File: config.mk
export PLATFORM = ihp-sg13g2
export DESIGN_NAME = sprite_rom_arbiter
export DESIGN_NICKNAME = d
export VERILOG_FILES = /design/src/rtl/sprite_rom_arbiter.sv
export SDC_FILE = /design/constraint.sdc
export NUM_CORES = 1
export LEC_CHECK = 0
export ABC_AREA = 1
export BUFFER_PORTS_ARGS = -buffer_cell sg13g2_buf_2
export CORE_MARGIN = 20
export CORE_UTILIZATION = 50
export CTS_CLUSTER_SIZE = 5
export DETAILED_ROUTE_END_ITERATION = 7
export MAX_ROUTING_LAYER = Metal4
export PLACE_DENSITY = 0.85
export SYNTH_ARGS = -nofsm -noshare
export SYNTH_HDL_FRONTEND = slang
export SYNTH_SLANG_ARGS = --single-unit
File: constraint.sdc
create_clock -name clk -period 2.2 [get_ports clk]
set_input_delay 0.44 -clock clk [delete_from_list [all_inputs] [get_ports clk]]
set_output_delay 0.44 -clock clk [all_outputs]
set_load 0.02 [all_outputs]
File: src/rtl/sprite_rom_arbiter.sv
// Sprite mask ROM arbiter.
// Four sprite engines (player, ghost, dot, text overlay) share one mask ROM.
// A round-robin arbiter accepts one request at a time, issues a single ROM
// read, waits out the ROM latency and hands the captured row back to the
// requester that owns the access.
module sprite_rom_arbiter #(
    parameter int TILE_SIZE = 16,
    parameter int ROM_LAT   = 1
) (
    input  logic                 clk,
    input  logic                 rst_n,
    input  logic [3:0]           req,
    input  logic [15:0]          req_sprite,
    input  logic [15:0]          req_row,
    output logic [3:0]           gnt,
    output logic                 rom_en,
    output logic [7:0]           rom_addr,
    input  logic [TILE_SIZE-1:0] rom_data,
    output logic [3:0]           rsp_valid,
    output logic [TILE_SIZE-1:0] rsp_data,
    output logic                 busy
);

    // WAIT lasts ROM_LAT cycles, so the down-counter starts at ROM_LAT-1 and
    // the access completes on the edge where it reads zero (ROM_LAT <= 4).
    localparam logic [1:0] CNT_LOAD = 2'(ROM_LAT - 1);

    typedef enum logic [1:0] {
        IDLE  = 2'd0,
        ISSUE = 2'd1,
        WAIT  = 2'd2,
        RESP  = 2'd3
    } state_t;

    state_t     state;
    state_t     state_nxt;

    logic [1:0] ptr;        // requester with highest priority next round
    logic [1:0] winner;     // owner of the access in flight
    logic [1:0] cnt;        // remaining WAIT cycles minus one
    logic [1:0] pick;       // combinational arbitration result
    logic       pick_vld;
    logic [1:0] idx;
    logic [3:0] winner_oh;

    // Round-robin search: first set req bit at or above ptr, wrapping mod 4.
    // Scanning offsets from high to low lets the smallest offset win last.
    always_comb begin
        pick     = ptr;
        pick_vld = 1'b0;
        idx      = ptr;
        for (int i = 3; i >= 0; i--) begin
            idx = ptr + 2'(i);
            if (req[idx]) begin
                pick     = idx;
                pick_vld = 1'b1;
            end
        end
    end

    // State register; reset aborts any access in flight.
    always_ff @(posedge clk or negedge rst_n) begin
        if (!rst_n) begin
            state <= IDLE;
        end else begin
            state <= state_nxt;
        end
    end

    // Next-state logic and Moore outputs decoded from the current state.
    always_comb begin
        state_nxt = state;
        gnt       = 4'd0;
        rom_en    = 1'b0;
        rsp_valid = 4'd0;
        busy      = 1'b1;
        winner_oh = 4'b0001 << winner;
        case (state)
            IDLE: begin
                busy = 1'b0;
                if (pick_vld) begin
                    state_nxt = ISSUE;
                end
            end
            ISSUE: begin
                gnt       = winner_oh;
                rom_en    = 1'b1;
                state_nxt = WAIT;
            end
            WAIT: begin
                if (cnt == 2'd0) begin
                    state_nxt = RESP;
                end
            end
            RESP: begin
                rsp_valid = winner_oh;
                state_nxt = IDLE;
            end
            default: begin
                state_nxt = IDLE;
            end
        endcase
    end

    // Access bookkeeping: latch the winner and its address when leaving IDLE,
    // count down the ROM latency, and capture the row on the last WAIT edge.
    // rom_addr only changes on a new grant so it holds between accesses.
    always_ff @(posedge clk or negedge rst_n) begin
        if (!rst_n) begin
            ptr      <= 2'd0;
            winner   <= 2'd0;
            rom_addr <= 8'd0;
            cnt      <= 2'd0;
            rsp_data <= '0;
        end else begin
            case (state)
                IDLE: begin
                    if (pick_vld) begin
                        winner   <= pick;
                        ptr      <= pick + 2'd1;
                        rom_addr <= {req_sprite[{pick, 2'b00} +: 4],
                                     req_row[{pick, 2'b00} +: 4]};
                    end
                end
                ISSUE: begin
                    cnt <= CNT_LOAD;
                end
                WAIT: begin
                    if (cnt == 2'd0) begin
                        rsp_data <= rom_data;
                    end else begin
                        cnt <= cnt - 2'd1;
                    end
                end
                default: begin
                end
            endcase
        end
    end

endmodule

File: ihp-sg13g2_excerpts/config.mk
# From ihp-sg13g2/config.mk (excerpt)
# A value set with ?= is a default, which the design's own settings replace.
export DONT_USE_CELLS += \
sg13g2_lgcp_1 \
sg13g2_sighold \
sg13g2_slgcp_1 \
sg13g2_dfrbp_2
export IO_PLACER_V ?= Metal2
export IO_PLACER_H ?= Metal3
export CORE_MARGIN ?= 17.5
export PLACE_DENSITY ?= 0.65
export MIN_ROUTING_LAYER    ?= Metal2
export MAX_ROUTING_LAYER    ?= Metal5
File: ihp-sg13g2_excerpts/tech.lef
# From ihp-sg13g2/lef/sg13g2_tech.lef (excerpt)
LAYER Metal1
  TYPE ROUTING ;
  DIRECTION HORIZONTAL ;
  PITCH 0.42 ;
  WIDTH 0.16 ;
END Metal1
LAYER Metal2
  TYPE ROUTING ;
  DIRECTION VERTICAL ;
  PITCH 0.48 ;
  WIDTH 0.20 ;
END Metal2
LAYER Metal3
  TYPE ROUTING ;
  DIRECTION HORIZONTAL ;
  PITCH 0.42 ;
  WIDTH 0.20 ;
END Metal3
LAYER Metal4
  TYPE ROUTING ;
  DIRECTION VERTICAL ;
  PITCH 0.48 ;
  WIDTH 0.20 ;
END Metal4
LAYER Metal5
  TYPE ROUTING ;
  DIRECTION HORIZONTAL ;
  PITCH 0.42 ;
  WIDTH 0.20 ;
END Metal5
# From ihp-sg13g2/lef/sg13g2_stdcell.lef (excerpt)
SITE CoreSite
  CLASS CORE ;
  SIZE 0.48 BY 3.78 ;
END CoreSite
File: ihp-sg13g2_excerpts/setRC.tcl
# From ihp-sg13g2/setRC.tcl (excerpt)
# Resistance in kohm and capacitance in pF, per um of wire. Final timing uses extracted values instead.
set_layer_rc -layer Metal2 -resistance 2.53519E-03 -capacitance 1.69121E-04
set_layer_rc -layer Metal3 -resistance 1.54329E-03 -capacitance 1.82832E-04
set_layer_rc -layer Metal4 -resistance 6.31424E-04 -capacitance 1.66454E-04
set_layer_rc -layer Metal5 -resistance 6.84051E-04 -capacitance 8.57431E-05
set_wire_rc -signal -resistance 2.07259E-03 -capacitance 1.73072E-04
set_wire_rc -clock -resistance 2.48603E-03 -capacitance 1.44812E-04
File: ihp-sg13g2_excerpts/cells.lib
/* An excerpt, not the whole library; the values are those that the flow read. Cells: for some kinds
   of gate, the type with the most instances after synthesis of run 1. It also covers part of the
   worst setup path after synthesis of run 1. Delay tables are given for some arcs of that path. Of
   an arc's conditions, only those that set its delay on the path are kept. Further tables are
   examples, with their first few index points only. Other cells, attributes and tables are omitted.
   */
/* ihp-sg13g2/lib/sg13g2_stdcell_typ_1p20V_25C.lib */
library (sg13g2_stdcell_typ_1p20V_25C) {
  delay_model : table_lookup;
  capacitive_load_unit (1,pf);
  leakage_power_unit : "1pW";
  time_unit : "1ns";
  voltage_unit : "1V";
  nom_temperature : 25;
  nom_voltage : 1.2;
  operating_conditions (sg13g2_stdcell_typ_1p20V_25C) {
    process : 1;
    temperature : 25;
    voltage : 1.2;
  }
  power_lut_template (POWER_7x7ds1) {
    variable_1 : input_transition_time;
    variable_2 : total_output_net_capacitance;
  }
  lu_table_template (TIMING_DELAY_7x7ds1) {
    variable_1 : input_net_transition;
    variable_2 : total_output_net_capacitance;
  }
  power_lut_template (passive_POWER_7x1ds1) {
    variable_1 : input_transition_time;
  }
  cell (sg13g2_a21o_1) {
    area : 12.7008;
    pin (X) {
      direction : "output";
      function : "((A1*A2)+B1)";
      timing () {
        related_pin : "B1";
        timing_sense : positive_unate;
        timing_type : combinational;
        when : "(A1 * !A2)";
        cell_fall (TIMING_DELAY_7x7ds1) {
          index_1 ("0.0186, 0.0966, 0.174, 0.3294, 0.6408, 1.263, 2.5074");
          index_2 ("0.001, 0.0234, 0.039, 0.0648, 0.108, 0.18, 0.3");
          values ( \
            "0.0901402, 0.154753, 0.190701, 0.248833, 0.345181, 0.505336, 0.771759", \
            "0.12255, 0.187535, 0.223801, 0.282021, 0.378277, 0.538487, 0.805015", \
            "0.146158, 0.212662, 0.249121, 0.307515, 0.404032, 0.564307, 0.83072", \
            "0.180788, 0.24963, 0.286374, 0.344934, 0.441959, 0.602351, 0.869126", \
            "0.228856, 0.303456, 0.340949, 0.39918, 0.496167, 0.656833, 0.923722", \
            "0.291131, 0.376099, 0.414691, 0.472539, 0.569275, 0.729958, 0.997325", \
            "0.370661, 0.475097, 0.517637, 0.578478, 0.676273, 0.835808, 1.10286" \
          );
        }
      }
    }
    pin (A1) {
      direction : "input";
      capacitance : 0.00271758;
      rise_capacitance : 0.00270998;
      fall_capacitance : 0.00272519;
    }
    pin (A2) {
      direction : "input";
      capacitance : 0.00280734;
      rise_capacitance : 0.00285139;
      fall_capacitance : 0.00276328;
    }
    pin (B1) {
      direction : "input";
      capacitance : 0.00263163;
      rise_capacitance : 0.00269596;
      fall_capacitance : 0.00256731;
    }
  }
  cell (sg13g2_dfrbpq_1) {
    area : 48.9888;
    cell_leakage_power : 510.516;
    pin (Q) {
      direction : "output";
      function : "IQ";
    }
    pin (CLK) {
      direction : "input";
      capacitance : 0.00276968;
      rise_capacitance : 0.00296935;
      fall_capacitance : 0.00253673;
      internal_power () {
        rise_power (passive_POWER_7x1ds1) {
          index_1 ("0.0186, 0.0966");
          values ( \
            "0.0110468, 0.0106605" \
          );
        }
      }
    }
    pin (D) {
      direction : "input";
      capacitance : 0.00141962;
      rise_capacitance : 0.00140953;
      fall_capacitance : 0.00142972;
    }
    pin (RESET_B) {
      direction : "input";
      capacitance : 0.00508666;
      rise_capacitance : 0.00509659;
      fall_capacitance : 0.00507838;
    }
    ff (IQ,IQN) {
      clear : "RESET_B'";
      clocked_on : "CLK";
      next_state : "D";
    }
  }
  cell (sg13g2_inv_1) {
    area : 5.4432;
    cell_leakage_power : 63.0032;
    pin (Y) {
      direction : "output";
      function : "!(A)";
    }
    pin (A) {
      direction : "input";
      capacitance : 0.00286745;
      rise_capacitance : 0.0029192;
      fall_capacitance : 0.00281571;
    }
  }
  cell (sg13g2_nand2_1) {
    area : 7.2576;
    cell_leakage_power : 81.2456;
    pin (Y) {
      direction : "output";
      function : "!(A*B)";
      internal_power () {
        related_pin : "B";
        rise_power (POWER_7x7ds1) {
          index_1 ("0.0186, 0.0966, 0.174");
          index_2 ("0.001, 0.0234");
          values ( \
            "0.00191815, 0.00206323", \
            "0.00176814, 0.00192937", \
            "0.00188254, 0.00186873" \
          );
        }
      }
    }
    pin (A) {
      direction : "input";
      capacitance : 0.00288593;
      rise_capacitance : 0.00292764;
      fall_capacitance : 0.00284422;
    }
    pin (B) {
      direction : "input";
      capacitance : 0.00297812;
      rise_capacitance : 0.00309603;
      fall_capacitance : 0.0028602;
    }
  }
  cell (sg13g2_nand2_2) {
    area : 10.8864;
    pin (Y) {
      direction : "output";
      function : "!(A*B)";
      timing () {
        related_pin : "A";
        timing_sense : negative_unate;
        timing_type : combinational;
        cell_rise (TIMING_DELAY_7x7ds1) {
          index_1 ("0.0186, 0.0966, 0.174, 0.3294, 0.6408, 1.263, 2.5074");
          index_2 ("0.001, 0.0468, 0.078, 0.1296, 0.216, 0.36, 0.6");
          values ( \
            "0.0204448, 0.0866931, 0.130066, 0.201709, 0.321519, 0.521535, 0.854174", \
            "0.0389719, 0.129352, 0.17423, 0.246253, 0.366263, 0.566894, 0.898911", \
            "0.0479238, 0.162963, 0.213153, 0.287989, 0.408361, 0.608127, 0.94122", \
            "0.0586559, 0.215349, 0.278572, 0.365618, 0.493871, 0.696396, 1.0294", \
            "0.0700427, 0.290943, 0.376267, 0.490198, 0.644725, 0.866484, 1.20814", \
            "0.0791267, 0.387389, 0.510154, 0.665455, 0.870482, 1.14542, 1.53377", \
            "0.0791996, 0.503868, 0.678895, 0.90381, 1.19155, 1.56492, 2.05927" \
          );
        }
      }
    }
    pin (A) {
      direction : "input";
      capacitance : 0.00559162;
      rise_capacitance : 0.00568422;
      fall_capacitance : 0.00549903;
    }
    pin (B) {
      direction : "input";
      capacitance : 0.00571313;
      rise_capacitance : 0.00595231;
      fall_capacitance : 0.00547395;
    }
  }
  cell (sg13g2_nor2_1) {
    area : 7.2576;
    cell_leakage_power : 82.9235;
    pin (Y) {
      direction : "output";
      function : "!(A+B)";
    }
    pin (A) {
      direction : "input";
      capacitance : 0.00304068;
      rise_capacitance : 0.00301218;
      fall_capacitance : 0.00306918;
    }
    pin (B) {
      direction : "input";
      capacitance : 0.00291906;
      rise_capacitance : 0.00299277;
      fall_capacitance : 0.00284534;
    }
  }
  cell (sg13g2_xnor2_1) {
    area : 14.5152;
    pin (Y) {
      direction : "output";
      function : "!(A^B)";
      timing () {
        related_pin : "B";
        timing_sense : non_unate;
        timing_type : combinational;
        cell_rise (TIMING_DELAY_7x7ds1) {
          index_1 ("0.0186, 0.0966, 0.174, 0.3294, 0.6408, 1.263, 2.5074");
          index_2 ("0.001, 0.0234, 0.039, 0.0648, 0.108, 0.18, 0.3");
          values ( \
            "0.04714, 0.18021, 0.270233, 0.418857, 0.667403, 1.08137, 1.77114", \
            "0.0754391, 0.216223, 0.306536, 0.455278, 0.70431, 1.11826, 1.80917", \
            "0.0931871, 0.250497, 0.341779, 0.490536, 0.739384, 1.15429, 1.84316", \
            "0.117208, 0.310498, 0.410206, 0.56315, 0.812356, 1.22616, 1.91621", \
            "0.149833, 0.402467, 0.524303, 0.697577, 0.959387, 1.37655, 2.06584", \
            "0.191337, 0.52849, 0.685582, 0.903255, 1.20989, 1.66133, 2.36013", \
            "0.243792, 0.692733, 0.905899, 1.19166, 1.58563, 2.13011, 2.91259" \
          );
        }
      }
    }
    pin (A) {
      direction : "input";
      capacitance : 0.00562179;
      rise_capacitance : 0.00565498;
      fall_capacitance : 0.0055886;
    }
    pin (B) {
      direction : "input";
      capacitance : 0.00508831;
      rise_capacitance : 0.00510961;
      fall_capacitance : 0.00506701;
    }
  }
}
* Word-level counts from Yosys, hierarchy flattened
Index checks and enable logic that the tools add are counted.
** Storage, ports and cells
- Bits in registers :: 32
** Operators by class
- Add/sub/neg operators :: 5
- Order comparisons :: 4
- Equality and inequality tests :: 6
- Shift-type cells :: 3
- Muxes and demuxes :: 25
- Reduce and logical (&&, ||, !) cells :: 7
** Operators by type and width (count)
- $shiftx 16x5->4 :: 2
- $mux 2 :: 7
- $lt 2x3->1 const B :: 4
- $mux 1 :: 10
- $bmux 1 s2 :: 4
- $mux 4 :: 2
- $pmux 2 s4 :: 1
- $reduce_and 2->1 :: 4
- $ne 2x2->1 const B :: 3
- $add 2x1->2 const B :: 2
- $add 2x2->2 const B :: 2
- $eq 2x2->1 const B :: 2
- $logic_not 2->1 :: 2
- $pmux 2 s2 :: 1
- $shl 1x2->4 const A :: 1
- $eq 2x1->1 const B :: 1
- $reduce_bool 2->1 :: 1
- $sub 2x1->2 const B :: 1

* Longest topological paths before layout
Gate-level depths: netlist of run 1.
- Depth in word-level cells :: 9
- Mapped depth :: 14

* Least setup slack after synthesis of run 1
OpenSTA, ideal clock, no wires.
- Kind :: input to register
- Start point :: input port req[2]
- End point :: register winner[0]
- Setup time :: 0.119 ns
- Arrival time :: 1.245 ns
- Required time :: 2.081 ns
- Setup slack :: 0.836 ns
- Cell stages on the path :: 10
- Path through :: nand2_1 nand2_1 nand2_1 nand2_1 nand2_1 nand2_2 nand2_2 xnor2_1 nor2_2 a21o_1
** Between the ends
- Word-level cells in the longest chain between the ends :: 7
- Elaborated cells between the ends (all ways) :: 17
** RTL lines
- start, declared :: RTL line 12 : input logic [3:0] req,
- $bmux 1 s2 :: RTL line 54 : if (req[idx]) begin
- $mux 1 (not written as such) :: RTL line 54
- $mux 1 (4 in a row) :: RTL line 54
- $reduce_and 2->1 (no source line)
- end signal, assigned :: RTL line 119 : winner <= pick;
- end, declared :: RTL line 39 : logic [1:0] winner;
Several ways; a longest one is shown, not always the timed one. The select of a mux whose other input is x is not followed.
A chain may end at the register's enable or synchronous reset.

* Final worst setup path of run 1
- Start point :: register ptr[0]
- End point :: register rom_addr[5]
** Between the ends
- Word-level cells in the longest chain between the ends :: 8
- Elaborated cells between the ends (all ways) :: 21
** RTL lines
- start, declared :: RTL line 38 : logic [1:0] ptr;
- start signal, assigned :: RTL line 120 : ptr <= pick + 2'd1;
- $add 2x2->2 :: RTL line 53 : idx = ptr + 2'(i);
- $bmux 1 s2 :: RTL line 54
- $mux 1 (not written as such) :: RTL line 54
- $mux 2 or $mux 1 (tied branches) (4 in a row) :: RTL line 54
- $shiftx 16x5->4 or $reduce_and 2->1 (tied branches)
- end signal, assigned :: RTL line 121 : rom_addr <= {req_sprite[{pick, 2'b00} +: 4],
- end, declared :: RTL line 17 : output logic [7:0] rom_addr,
Several ways; a longest one is shown, not always the timed one. The select of a mux whose other input is x is not followed.

* The excerpt's cells in the synthesized netlist of run 1
** Instances and area
- nand2_1 :: count 57, area of all instances 413.7 µm²
- dfrbpq_1 :: count 32, area of all instances 1567.6 µm²
- inv_1 :: count 25, area of all instances 136.1 µm²
- nor2_1 :: count 23, area of all instances 166.9 µm²
- nand2_2 :: count 4, area of all instances 43.5 µm²
- xnor2_1 :: count 2, area of all instances 29.0 µm²
- a21o_1 :: count 2, area of all instances 25.4 µm²
- other types (19) :: count 93, area of all instances 1103.1 µm²
- all cells :: count 238, area of all instances 3485.4 µm²

* Worst setup path after synthesis of run 1, arc by arc
OpenSTA, ideal clock, no wires.
** Start of the path
- Kind :: input to register
- Arrival at the input port :: 0.4400 ns
** Arc by arc
- nand2_1 :: pins B -> Y, edge in and out rise -> fall, slew at the input 0.0000 ns, fanout 2, load capacitance 0.0088 pF, cell delay 0.0608 ns
- nand2_1 :: pins B -> Y, edge in and out fall -> rise, slew at the input 0.0630 ns, fanout 1, load capacitance 0.0031 pF, cell delay 0.0480 ns
- nand2_1 :: pins B -> Y, edge in and out rise -> fall, slew at the input 0.0350 ns, fanout 2, load capacitance 0.0057 pF, cell delay 0.0603 ns
- nand2_1 :: pins B -> Y, edge in and out fall -> rise, slew at the input 0.0680 ns, fanout 1, load capacitance 0.0031 pF, cell delay 0.0498 ns
- nand2_1 :: pins B -> Y, edge in and out rise -> fall, slew at the input 0.0360 ns, fanout 1, load capacitance 0.0055 pF, cell delay 0.0598 ns
- nand2_2 :: pins A -> Y, edge in and out fall -> rise, slew at the input 0.0483 ns, fanout 2, load capacitance 0.0086 pF, cell delay 0.0400 ns
- nand2_2 :: pins A -> Y, edge in and out rise -> fall, slew at the input 0.0338 ns, fanout 2, load capacitance 0.0079 pF, cell delay 0.0476 ns
- xnor2_1 :: pins B -> Y, edge in and out fall -> rise, slew at the input 0.0450 ns, fanout 10, load capacitance 0.0322 pF, cell delay 0.2435 ns
- nor2_2 :: pins B -> Y, edge in and out rise -> fall, slew at the input 0.2911 ns, fanout 3, load capacitance 0.0082 pF, cell delay 0.0845 ns
- a21o_1 :: pins B1 -> X, edge in and out fall -> fall, slew at the input 0.0647 ns, fanout 1, load capacitance 0.0014 pF, cell delay 0.1105 ns
** At the end point
- Arrival time :: 1.2450 ns
- Required time :: 2.0809 ns
- Setup slack :: 0.8360 ns

==> summary.txt, run 1 <==
Outcome
  – Outcome: finished clean

Flow run
  – Max Cap Viol: 0

Worst setup path
  – Crit-path max FO: 8
  – Worst setup EP type: flip-flop
  – CP startpoint kind: flip-flop
  – Critical Path RT: roughly 2.3 ns
  – CP arrival: between 1.5 and 2 ns
  – Buf/Inv on CP: 2
  – Critical path class: flip-flop to flip-flop
  – Largest incremental delay on the critical path: approximately 0.32 ns
  – Critical path's top delay family: buffers and inverters
  – Crit path cell chain: xnor2_1, a21oi_2, a21oi_2, buf_1, buf_1, a21oi_1, nor2_1, nand2_1, nand3_1, nand2_1
  – CP max stage cell: dfrbpq_1

Drt
  – Metal4 Wirelength: 80 µm
  – First-pass DRT Iterations: 4
  – DRT antenna net count: 0
  – WL final: 7541 µm
  – DRC Markers: 0
  – DR iter-0 viols: between 80 and 90
  – Routed len/inst: about 22 µm
  – Metal3 wire length: 2891 µm
  – Vias: between 1500 and 2000
  – Wl on Metal2: 4570 µm
  – Vias per cell: slightly above 5

Clock network
  – Clock root cell: buf_4
  – Hold_buf cts: 0
  – Cts bufs inserted: 9
  – Post-CTS sizing: 0
  – CTS clk-pin slew, worst paths: ~0.04 ns
  – CTS tree: done
  – Maximum buffer depth of the clock tree: 2
  – Clock H-tree levels: 3
  – Clock Latency Late Sink: 0.21 ns
  – Setup bufs post-CTS: 0
  – Clk sinks: 32

Placement
  – Final Wtd Congestion: approximately 0.71
  – Detail Placement HPWL: approximately 6500 µm
  – Port bufs: 87
  – Placed insts: between 300 and 400
  – Pre-CTS WS: 0.5362 ns

Pwr
  – NetSw: 1.189 mW
  – Static leakage: ~160 nW
  – Worst IR drop on VDD: between 7000 and 8000 µV
  – Sequential power share: 0.412
  – Internal power: ~2.0 mW
  – Power share of the clock group: 0.086
  – Comb pwr share: 0.502
  – Power density over the cells: around 700 nW/µm²
  – Switch share: 0.3746

Final layout
  – Most frequent cells in the layout: 87 x buf_2, 57 x nand2_1, 32 x dfrbpq_1
  – Number of diodes: 0
  – Most common library cell in the layout ignoring fill and taps: buf_2
  – Final std cells w/o fill: 343
  – Area growth from synthesis to layout: 26.60%
  – Layout cell share with drive strength beyond 1: 0.3324
  – Final nets: between 300 and 400

STA
  – RSZ-0062 raised after global routing: no
  – Final Hold Fails: 0
  – Max-fanout violation count: 0
  – Final Setup Violations: 0
  – Slew Viols, Final: 0
  – Fin crit share: 0.7141
  – Final TNS setup: 0 ns
  – Minimum clock period: ~1.6 ns
  – Worst-margin pin slew: 0.2367 ns
  – Fmax: between 600 and 700 MHz
  – Setup ws final: ~0.63 ns
  – Fin Clk Skew: 0.003167 ns
  – Slew margin rel.: 0.9056

Synth
  – Mapped Cells: 238
  – Seq cells post-synth: 32
  – Syn Std Cell Area: approximately 3500 µm²
  – Synth Warn #: 1
  – Post-Syn Nets: 292
  – Sequential-to-total area share from yosys stat: 0.4498
  – Syn avg cell area: roughly 15 µm²
  – Synth cell types: 26

GRT
  – Initial antenna violation count: 0
  – Gr usage total: 0.09783
  – Wire length of the first global-routing pass: 12150 µm
  – Number of global-route vias before repair: approximately 1900
  – GR Overflow Total: 0
  – Pin count of the biggest net entering global routing: 9

Floorplanning
  – Core ar.: between 6000 and 7000 µm²
  – Initial Utilization: 0.5288
  – Tap Count: 0
  – I/O pin count: between 80 and 90
  – Die span in x: between 100 and 150 µm
  – Die Y: 123.5 µm
  – Row count: 21
  – Full die area: ~15000 µm²

Hold path
  – Worst Hold Class: flip-flop to flip-flop
## flip-flops by register name, summed over array words and instances, names as in the netlist
register	cells
state	2
rsp_data	16
rom_addr	8
winner	2
ptr	2
cnt	2
## area by class of cell
cell class / instances / area [µm²]
fillers: 348 / 2179
multi-input cells: 173 / 1655
flip-flops and latches: 32 / 1568
repair buffers: 103 / 905.4
inverters: 26 / 154.2
clock buffers: 9 / 130.6
## layer usage
| layer | global-route usage | up-vias | share of wire |
|---|---|---|---|
| Metal5 | - | - | 0 |
| Metal4 | 0.0006120 | 0 | 0.011 |
| Metal3 | 0.09494 | 22 | 0.38 |
| Metal2 | 0.1989 | 720 | 0.61 |
| Metal1 | - | 994 | - |
## power by group through the flow
| stage | logic (mW) | clock network, mW | registers, mW |
|---|---|---|---|
| after floorplan | 1.08 | 0 | 1.40 |
| after global placement | 1.56 | 0 | 1.31 |
| after detailed placement | 1.61 | 0 | 1.32 |
| after CTS | 1.61 | 0.281 | 1.31 |
| after global routing | 1.79 | 0.299 | 1.33 |
| final | 1.59 | 0.272 | 1.31 |
## worst paths after layout
| path | cells past startpoint | startpoint | slack (ns) | to |
|---|---|---|---|---|
| min in group asynchronous | 1 | rst_n | 0.44 | rsp_data[3]$_DFFE_PN0P_ |
| hold / removal | 2 | cnt[1]$_DFFE_PN0P_ | 0.29 | cnt[1]$_DFFE_PN0P_ |
| setup reg to reg | 10 | ptr[0]$_DFFE_PN0P_ | 0.63 | rom_addr[5]$_DFFE_PN0P_ |
| hold reg to reg | 2 | cnt[1]$_DFFE_PN0P_ | 0.29 | cnt[1]$_DFFE_PN0P_ |
| setup / recovery | 10 | ptr[0]$_DFFE_PN0P_ | 0.63 | rom_addr[5]$_DFFE_PN0P_ |
| max in group asynchronous | 3 | rst_n | 1.29 | ptr[0]$_DFFE_PN0P_ |
## cells in the mapped netlist
| cell | instances | area share |
|---|---|---|
| o21ai_1 | 1 | 0.0026 |
| nand2_1 | 57 | 0.12 |
| buf_2 | 2 | 0.0052 |
| nand2_2 | 4 | 0.012 |
| nor2_2 | 2 | 0.0062 |
| dfrbpq_1 | 32 | 0.45 |
| nor2b_1 | 8 | 0.021 |
| a22oi_1 | 1 | 0.0031 |
| nor4_1 | 1 | 0.0031 |
| nand3b_1 | 1 | 0.0036 |
| mux2_1 | 16 | 0.083 |
| a21o_1 | 2 | 0.0073 |
| nor2b_2 | 9 | 0.033 |
| nor2_1 | 23 | 0.048 |
| xor2_1 | 1 | 0.0042 |
| inv_1 | 25 | 0.039 |
| a21oi_2 | 2 | 0.0083 |
| buf_16 | 1 | 0.013 |
| nand2b_1 | 1 | 0.0026 |
| buf_1 | 3 | 0.0062 |
| nand3_1 | 11 | 0.029 |
| buf_8 | 1 | 0.0068 |
| inv_8 | 1 | 0.0052 |
| nor3_1 | 9 | 0.023 |
| a21oi_1 | 22 | 0.057 |
| xnor2_1 | 2 | 0.0083 |
## through the flow
| step | cell area (µm²) | hold WS, ns | util | total power [mW] |
|---|---|---|---|---|
| after global routing | 4413 | 0.3073 | 0.6694 | 3.418 |
| after CTS | 4413 | 0.2965 | 0.6694 | 3.199 |
| after detailed placement | 4282 | 0.2846 | 0.6496 | 2.922 |
| after global placement | 4282 | 0.2742 | 0.6496 | 2.874 |
| after floorplan | 3485 | 0.2622 | - | 2.479 |
| final | 4413 | 0.2946 | 0.6694 | 3.172 |
## logic make-up after synthesis
logic type | after synthesis | share of synthesized area
muxes | 16 | 0.08329
and+or+nand+nor | 126 | 0.3004
DFF | 32 | 0.4498
AOI/OAI and AO/OA | 28 | 0.07859
xor gates and xnor gates | 3 | 0.01249
buffers and inverters | 33 | 0.07548
## worst min-delay path, delay by kind of cell (launching register included)
kind             cells  cell delay [ns]
AND/OR/NAND/NOR      1             0.05
AO/OA/AOI/OAI        1             0.03
flip-flops           1             0.19
Note: power is estimated with default switching activity, not from simulation.
==> run 2, diff against run 1 <==
==> constraint.sdc (replaced) <==
create_clock -name clk -period 1.52 [get_ports clk]
set_input_delay 0.304 -clock clk [delete_from_list [all_inputs] [get_ports clk]]
set_output_delay 0.304 -clock clk [all_outputs]
set_load 0.02 [all_outputs]
==> run 2 against run 1 <==
Routed wire length up 4.3%. Sequential share of layout area down 0.41 points. Clock-buffer cell count is the same. Utilization rose by 0.85 points. Maximum frequency grew 13%. Flip-flop and latch count stayed put. Via count rose by 3.1%. Sequential power increased by 45%. Total power increased by 49%. Critical path type unchanged.
==> summary.txt, run 2 (synthesized netlist as in run 1, its figures left out) <==
Floorplanning
  – Tap Count: 0 (unchanged)
  – Die Y: 123.5 µm (unchanged)
  – Core ar.: 6592 µm² (unchanged)
  – Initial Utilization: 0.5288 (unchanged)
  – Full die area: 15250 µm² (unchanged)
  – Row count: 21 (unchanged)
  – Die span in x: 123.5 µm (unchanged)
  – I/O pin count: 88 (unchanged)

Final layout
  – Largest registers: rsp_data: 16 flops, rom_addr: 8 flops
  – Number of diodes: 0 (unchanged)
  – Most common library cell in the layout ignoring fill and taps: buf_2
  – Final nets: 403 (+1.0%)
  – Top reg by flops: rsp_data
  – Area growth from synthesis to layout: 28.21%
  – Layout cell share with drive strength beyond 1: 0.3487 (+0.01634)
  – Final std cells w/o fill: 347 (+1.2%)
  – Most frequent cells in the layout: 92 x buf_2, 57 x nand2_1, 31 x dfrbpq_1
  – Max reg flops: 16 (unchanged)

STA
  – Slew margin rel.: 0.8967 (-0.008904)
  – Final Hold Fails: 0 (unchanged)
  – Worst-margin pin slew: 0.2591 ns (+0.02233 ns)
  – Max-fanout violation count: 0 (unchanged)
  – Final TNS setup: 0 ns (unchanged)
  – Fmax: 718.3 MHz (+13%)
  – Fin Clk Skew: 0.009661 ns (+0.006494 ns)
  – Fin crit share: 0.9159 (+0.2018)
  – Final Setup Violations: 0 (unchanged)
  – Minimum clock period: 1.392 ns (-0.1789 ns)
  – Slew Viols, Final: 0 (unchanged)
  – Hold Slack: 0.2814 ns (-0.01318 ns)

GRT
  – Gr usage total: 0.1003 (+0.002480)
  – Initial antenna violation count: 0 (unchanged)
  – Wire length of the first global-routing pass: 12350 µm (+1.7%)
  – Pin count of the biggest net entering global routing: 9 (unchanged)
  – GR Overflow Total: 0 (unchanged)
  – Number of global-route vias before repair: 1905 (-0.10%)

Drt
  – First-pass DRT Iterations: 6 (+2)
  – DR iter-0 viols: 71 (-18%)
  – DRT antenna net count: 0 (unchanged)
  – Vias: 1789 (+3.1%)
  – WL final: 7868 µm (+4.3%)
  – Routed len/inst: 22.67 µm (+3.1%)
  – Vias per cell: 5.156 (+1.9%)
  – DRC Markers: 0 (unchanged)

Clock network
  – Clock root cell: buf_4
  – Hold_buf cts: 0 (unchanged)
  – CTS clk-pin slew, worst paths: 0.04 ns (about the same)
  – Clock H-tree levels: 3 (unchanged)
  – Clock Latency Late Sink: 0.22 ns (about the same)
  – Maximum buffer depth of the clock tree: 2 (unchanged)
  – Cts bufs inserted: 9 (unchanged)
  – Clk sinks: 32 (unchanged)
  – CTS tree: done

Worst setup path
  – CP startpoint kind: flip-flop
  – Crit-path max FO: 8 (unchanged)
  – Worst setup EP type: flip-flop
  – Register-to-register path setup slack: 0.13 ns (-0.50 ns)
  – Critical path class: flip-flop to flip-flop
  – CP arrival: 1.49 ns (-0.18 ns)
  – CP max stage cell: dfrbpq_1
  – Critical Path RT: 1.61 ns (-0.69 ns)
  – Largest incremental delay on the critical path: 0.26 ns (-0.06 ns)
  – Crit path cell chain: xnor2_1, buf_1, a21oi_2, a21oi_2, nand2_2, buf_8, nor2b_1, nor2_1, nand2_1, nand3_1, nand2_1

Pwr
  – Power density over the cells: 1059 nW/µm² (+47%)
  – Static leakage: 156.7 nW (-3.0%)
  – Worst IR drop on VDD: 18280 µV (+160%)

Placement
  – Final Wtd Congestion: 0.6817 (-3.7%)
  – Detail Placement HPWL: 6643 µm (+2.3%)
  – Placed insts: 336 (+0.60%)
  – Port bufs: 87 (unchanged)

Outcome
  – Outcome: finished clean

Hold path
  – Worst Hold Class: input port to flip-flop

Flow run
  – Max Cap Viol: 0 (unchanged)
-- run 2: changes by cell type in the layout (fill, tap and decap cells not counted) --
| cell | change |
|---|---|
| dfrbpq_1 | -1 |
| dfrbpq_2 | +1 |
| buf_8 | +1 |
| buf_1 | -2 |
| buf_2 | +5 |
-- run 2: final timing paths --
kind / to / start / cells past startpoint
max: rom_addr[2]$_DFFE_PN0P_ / ptr[1]$_DFFE_PN0P_ / 11
min: rsp_data[11]$_DFFE_PN0P_ / rom_data[11] / 2
max reg2reg: rom_addr[2]$_DFFE_PN0P_ / ptr[1]$_DFFE_PN0P_ / 11
min reg2reg: cnt[1]$_DFFE_PN0P_ / cnt[1]$_DFFE_PN0P_ / 2
max in group asynchronous: ptr[1]$_DFFE_PN0P_ / rst_n / 3
min in group asynchronous: rsp_data[2]$_DFFE_PN0P_ / rst_n / 1
-- run 2: critical path, delay by kind of cell, from the launching register on --
family,cells,cell delay (ns)
simple gates,6,0.43
flops,1,0.26
buf+inv,2,0.25
xor+xnor,1,0.17
compound gates,2,0.16
-- run 2: cell type report --
type	instances	area [µm²]
Timing Repair Buffer	107	959.8
Clock buffer	9	130.6
Sequential cell	32	1569
Inverter	26	154.2
Fill cell	363	2123
Multi-Input combinational cell	173	1655
-- run 2: routing by layer --
| layer | GRT usage | wire length (µm) |
|---|---|---|
| Metal2 | 0.2013 | 4802 |
| Metal3 | 0.09977 | 2966 |
| Metal4 | 0 | 99 |
| Metal5 | - | 0 |
-- run 2: per-stage QoR --
step	worst slack (ns)	area [µm²]	total power [mW]	util
after floorplan	0.2464	3485	3.588	-
after global placement	0.1334	4322	4.252	0.6557
after detailed placement	0.06256	4322	4.325	0.6557
after CTS	0.05080	4453	4.729	0.6755
after global routing	-0.003469	4469	5.071	0.6780
final	0.1278	4469	4.730	0.6780
-- run 2: where the power goes --
| part | switching, mW | internal, mW |
|---|---|---|
| clock network | 0.186 | 0.216 |
| logic | 1.40 | 1.03 |
| registers | 0.184 | 1.72 |
-- run 2: what timing repair did --
item                                    in CTS  in global routing
resized for setup                            0                  1
endpoints found under the setup margin       0                  9
setup buffers                                0                  2
==> run 3, diff against run 2 <==
--- a/config.mk
+++ b/config.mk
@@ -12,7 +12,7 @@
 export CTS_CLUSTER_SIZE = 5
 export DETAILED_ROUTE_END_ITERATION = 7
 export MAX_ROUTING_LAYER = Metal4
-export PLACE_DENSITY = 0.85
+export PLACE_DENSITY_LB_ADDON = 0.3
 export SYNTH_ARGS = -nofsm -noshare
 export SYNTH_HDL_FRONTEND = slang
 export SYNTH_SLANG_ARGS = --single-unit
==> run 3 against run 2 <==
Flip-flop and latch count did not move. Non-clock buffer count rose by 1. First-iteration DRC count fell by 42%. Via count fell by 1.5%. Global-route usage rose by 0.11 points. Clock-buffer cell count did not move. Largest power group unchanged. Maximum frequency rose by 2.9%. Clock power fell by 2%.
==> summary.txt, run 3 (synthesized netlist as in run 1, its figures left out) <==
Outcome
  – Outcome: finished clean

Final layout
  – Final nets: 404 (+0.25%)
  – Most common library cell in the layout ignoring fill and taps: buf_2
  – Largest registers: rsp_data: 16 flops, rom_addr: 8 flops
  – Number of diodes: 0 (unchanged)
  – Most frequent cells in the layout: 92 x buf_2, 57 x nand2_1, 31 x dfrbpq_1
  – Layout cell share with drive strength beyond 1: 0.3506 (+0.001872)
  – Max reg flops: 16 (unchanged)
  – Top reg by flops: rsp_data
  – Area growth from synthesis to layout: 28.63%

GRT
  – Pin count of the biggest net entering global routing: 9 (unchanged)
  – GR Overflow Total: 0 (unchanged)
  – Wire length of the first global-routing pass: 12480 µm (+1.0%)
  – Number of global-route vias before repair: 1880 (-1.3%)
  – Initial antenna violation count: 0 (unchanged)
  – Gr usage total: 0.1014 (+0.001102)

STA
  – Minimum clock period: 1.353 ns (-0.03875 ns)
  – Slew margin rel.: 0.8404 (-0.05625)
  – Slew Viols, Final: 0 (unchanged)
  – Fin Clk Skew: 0.004135 ns (-0.005526 ns)
  – Final TNS setup: 0 ns (unchanged)
  – Fin crit share: 0.8904 (-0.02549)
  – Worst-margin pin slew: 0.4001 ns (+0.1410 ns)
  – Final Setup Violations: 0 (unchanged)
  – Max-fanout violation count: 0 (unchanged)
  – Final Hold Fails: 0 (unchanged)
  – RSZ-0062 raised after global routing: no
  – Fmax: 738.9 MHz (+2.9%)
  – Hold Slack: 0.2822 ns (+0.0008330 ns)

Worst setup path
  – Crit-path max FO: 8 (unchanged)
  – Critical path class: flip-flop to flip-flop
  – Critical Path RT: 1.62 ns (about the same)
  – CP startpoint kind: flip-flop
  – CP arrival: 1.45 ns (-0.04 ns)
  – Worst setup EP type: flip-flop

Floorplanning
  – Tap Count: 0 (unchanged)
  – Full die area: 15250 µm² (unchanged)
  – Initial Utilization: 0.5288 (unchanged)
  – Die span in x: 123.5 µm (unchanged)
  – Row count: 21 (unchanged)
  – Core ar.: 6592 µm² (unchanged)
  – I/O pin count: 88 (unchanged)
  – Die Y: 123.5 µm (unchanged)

Clock network
  – Clk sinks: 32 (unchanged)
  – Clock Latency Late Sink: 0.21 ns (about the same)
  – CTS clk-pin slew, worst paths: 0.04 ns (about the same)
  – Clock H-tree levels: 3 (unchanged)
  – CTS tree: done
  – Hold_buf cts: 0 (unchanged)
  – Cts bufs inserted: 9 (unchanged)
  – Maximum buffer depth of the clock tree: 2 (unchanged)
  – Clock root cell: buf_4

Pwr
  – Power density over the cells: 1055 nW/µm² (-0.32%)
  – NetSw: 1.764 mW (-0.27%)
  – Comb pwr share: 0.514 (about the same)
  – Static leakage: 154.7 nW (-1.3%)
  – Sequential power share: 0.402 (about the same)
  – Internal power: 2.967 mW (+0.17%)
  – Switch share: 0.3728 (-0.001029)
  – Power share of the clock group: 0.083 (-0.002)
  – Worst IR drop on VDD: 14760 µV (-19%)

Placement
  – Final Wtd Congestion: 0.6845 (+0.41%)
  – Port bufs: 87 (unchanged)
  – Detail Placement HPWL: 6547 µm (-1.4%)

Hold path
  – Worst Hold Class: input port to flip-flop

Drt
  – Vias: 1763 (-1.5%)
  – WL final: 7851 µm (-0.22%)
  – DR iter-0 viols: 41 (-42%)
  – Vias per cell: 5.066 (-1.7%)
  – DRT antenna net count: 0 (unchanged)
  – DRC Markers: 0 (unchanged)
  – First-pass DRT Iterations: 4 (-2)
  – Routed len/inst: 22.56 µm (-0.50%)

Flow run
  – Max Cap Viol: 0 (unchanged)
## run 3: power by group through the flow
stage	Sequential, mW	Combinational (mW)	Clock, mW
after global placement	1.90	2.36	0
after global routing	1.94	2.72	0.444
after CTS	1.91	2.43	0.408
after floorplan	2.03	1.56	0
final	1.90	2.43	0.394
after detailed placement	1.91	2.42	0
## run 3: path summary, 6_finish.rpt
check / start / to / slack (ns) / depth (start not counted)
min in group asynchronous: rst_n / rsp_data[1]$_DFFE_PN0P_ / 0.29 / 1
setup reg to reg: ptr[0]$_DFFE_PN0P_ / rom_addr[6]$_DFFE_PN0P_ / 0.17 / 11
hold reg to reg: rom_addr[5]$_DFFE_PN0P_ / rom_addr[5]$_DFFE_PN0P_ / 0.29 / 2
setup / recovery: ptr[0]$_DFFE_PN0P_ / rom_addr[6]$_DFFE_PN0P_ / 0.17 / 11
hold / removal: rom_data[6] / rsp_data[6]$_DFFE_PN0P_ / 0.28 / 2
max in group asynchronous: rst_n / rom_addr[7]$_DFFE_PN0P_ / 0.82 / 3
## run 3: stage by stage
step	setup slack, ns	utilization	area [µm²]	power, mW	std cells
after floorplan	0.2464	-	3485	3.588	238
after global placement	0.08826	0.6584	4340	4.262	338
after detailed placement	0.01212	0.6584	4340	4.332	338
after CTS	0.09322	0.6785	4473	4.748	347
after global routing	0.007731	0.6802	4483	5.102	348
final	0.1666	0.6802	4483	4.730	348
## run 3: cell type report
class,count,area (µm²)
multi-input combinational,173,1655
fill,364,2108
sequential,32,1569
clock buffer,9,130.6
timing repair buffer,108,974.3
inverter,26,154.2
## run 3: metal layers
layer	wire [µm]	global-route usage	up-vias
Metal3	3028	0.09977	21
Metal5	0	-	-
Metal1	-	-	1012
Metal2	4708	0.2050	730
Metal4	114	0	0
## run 3: what timing repair did
item	in CTS	in global routing
endpoints found under the setup margin	1	8
setup buffers	0	1
cloned	0	0
resized for setup	1	1
pin swaps	0	1
## run 3: worst max-delay path, cell delays in order (launching register included)
cell and delay, ns:
dfrbpq_2 0.26, xnor2_1 0.15, buf_2 0.12, a21oi_2 0.04, nor2b_1 0.08, nand2_2 0.07, nand2_2 0.04, xnor2_1 0.14
buf_2 0.17, nand2_1 0.08, nand3_1 0.05, nand2_1 0.05
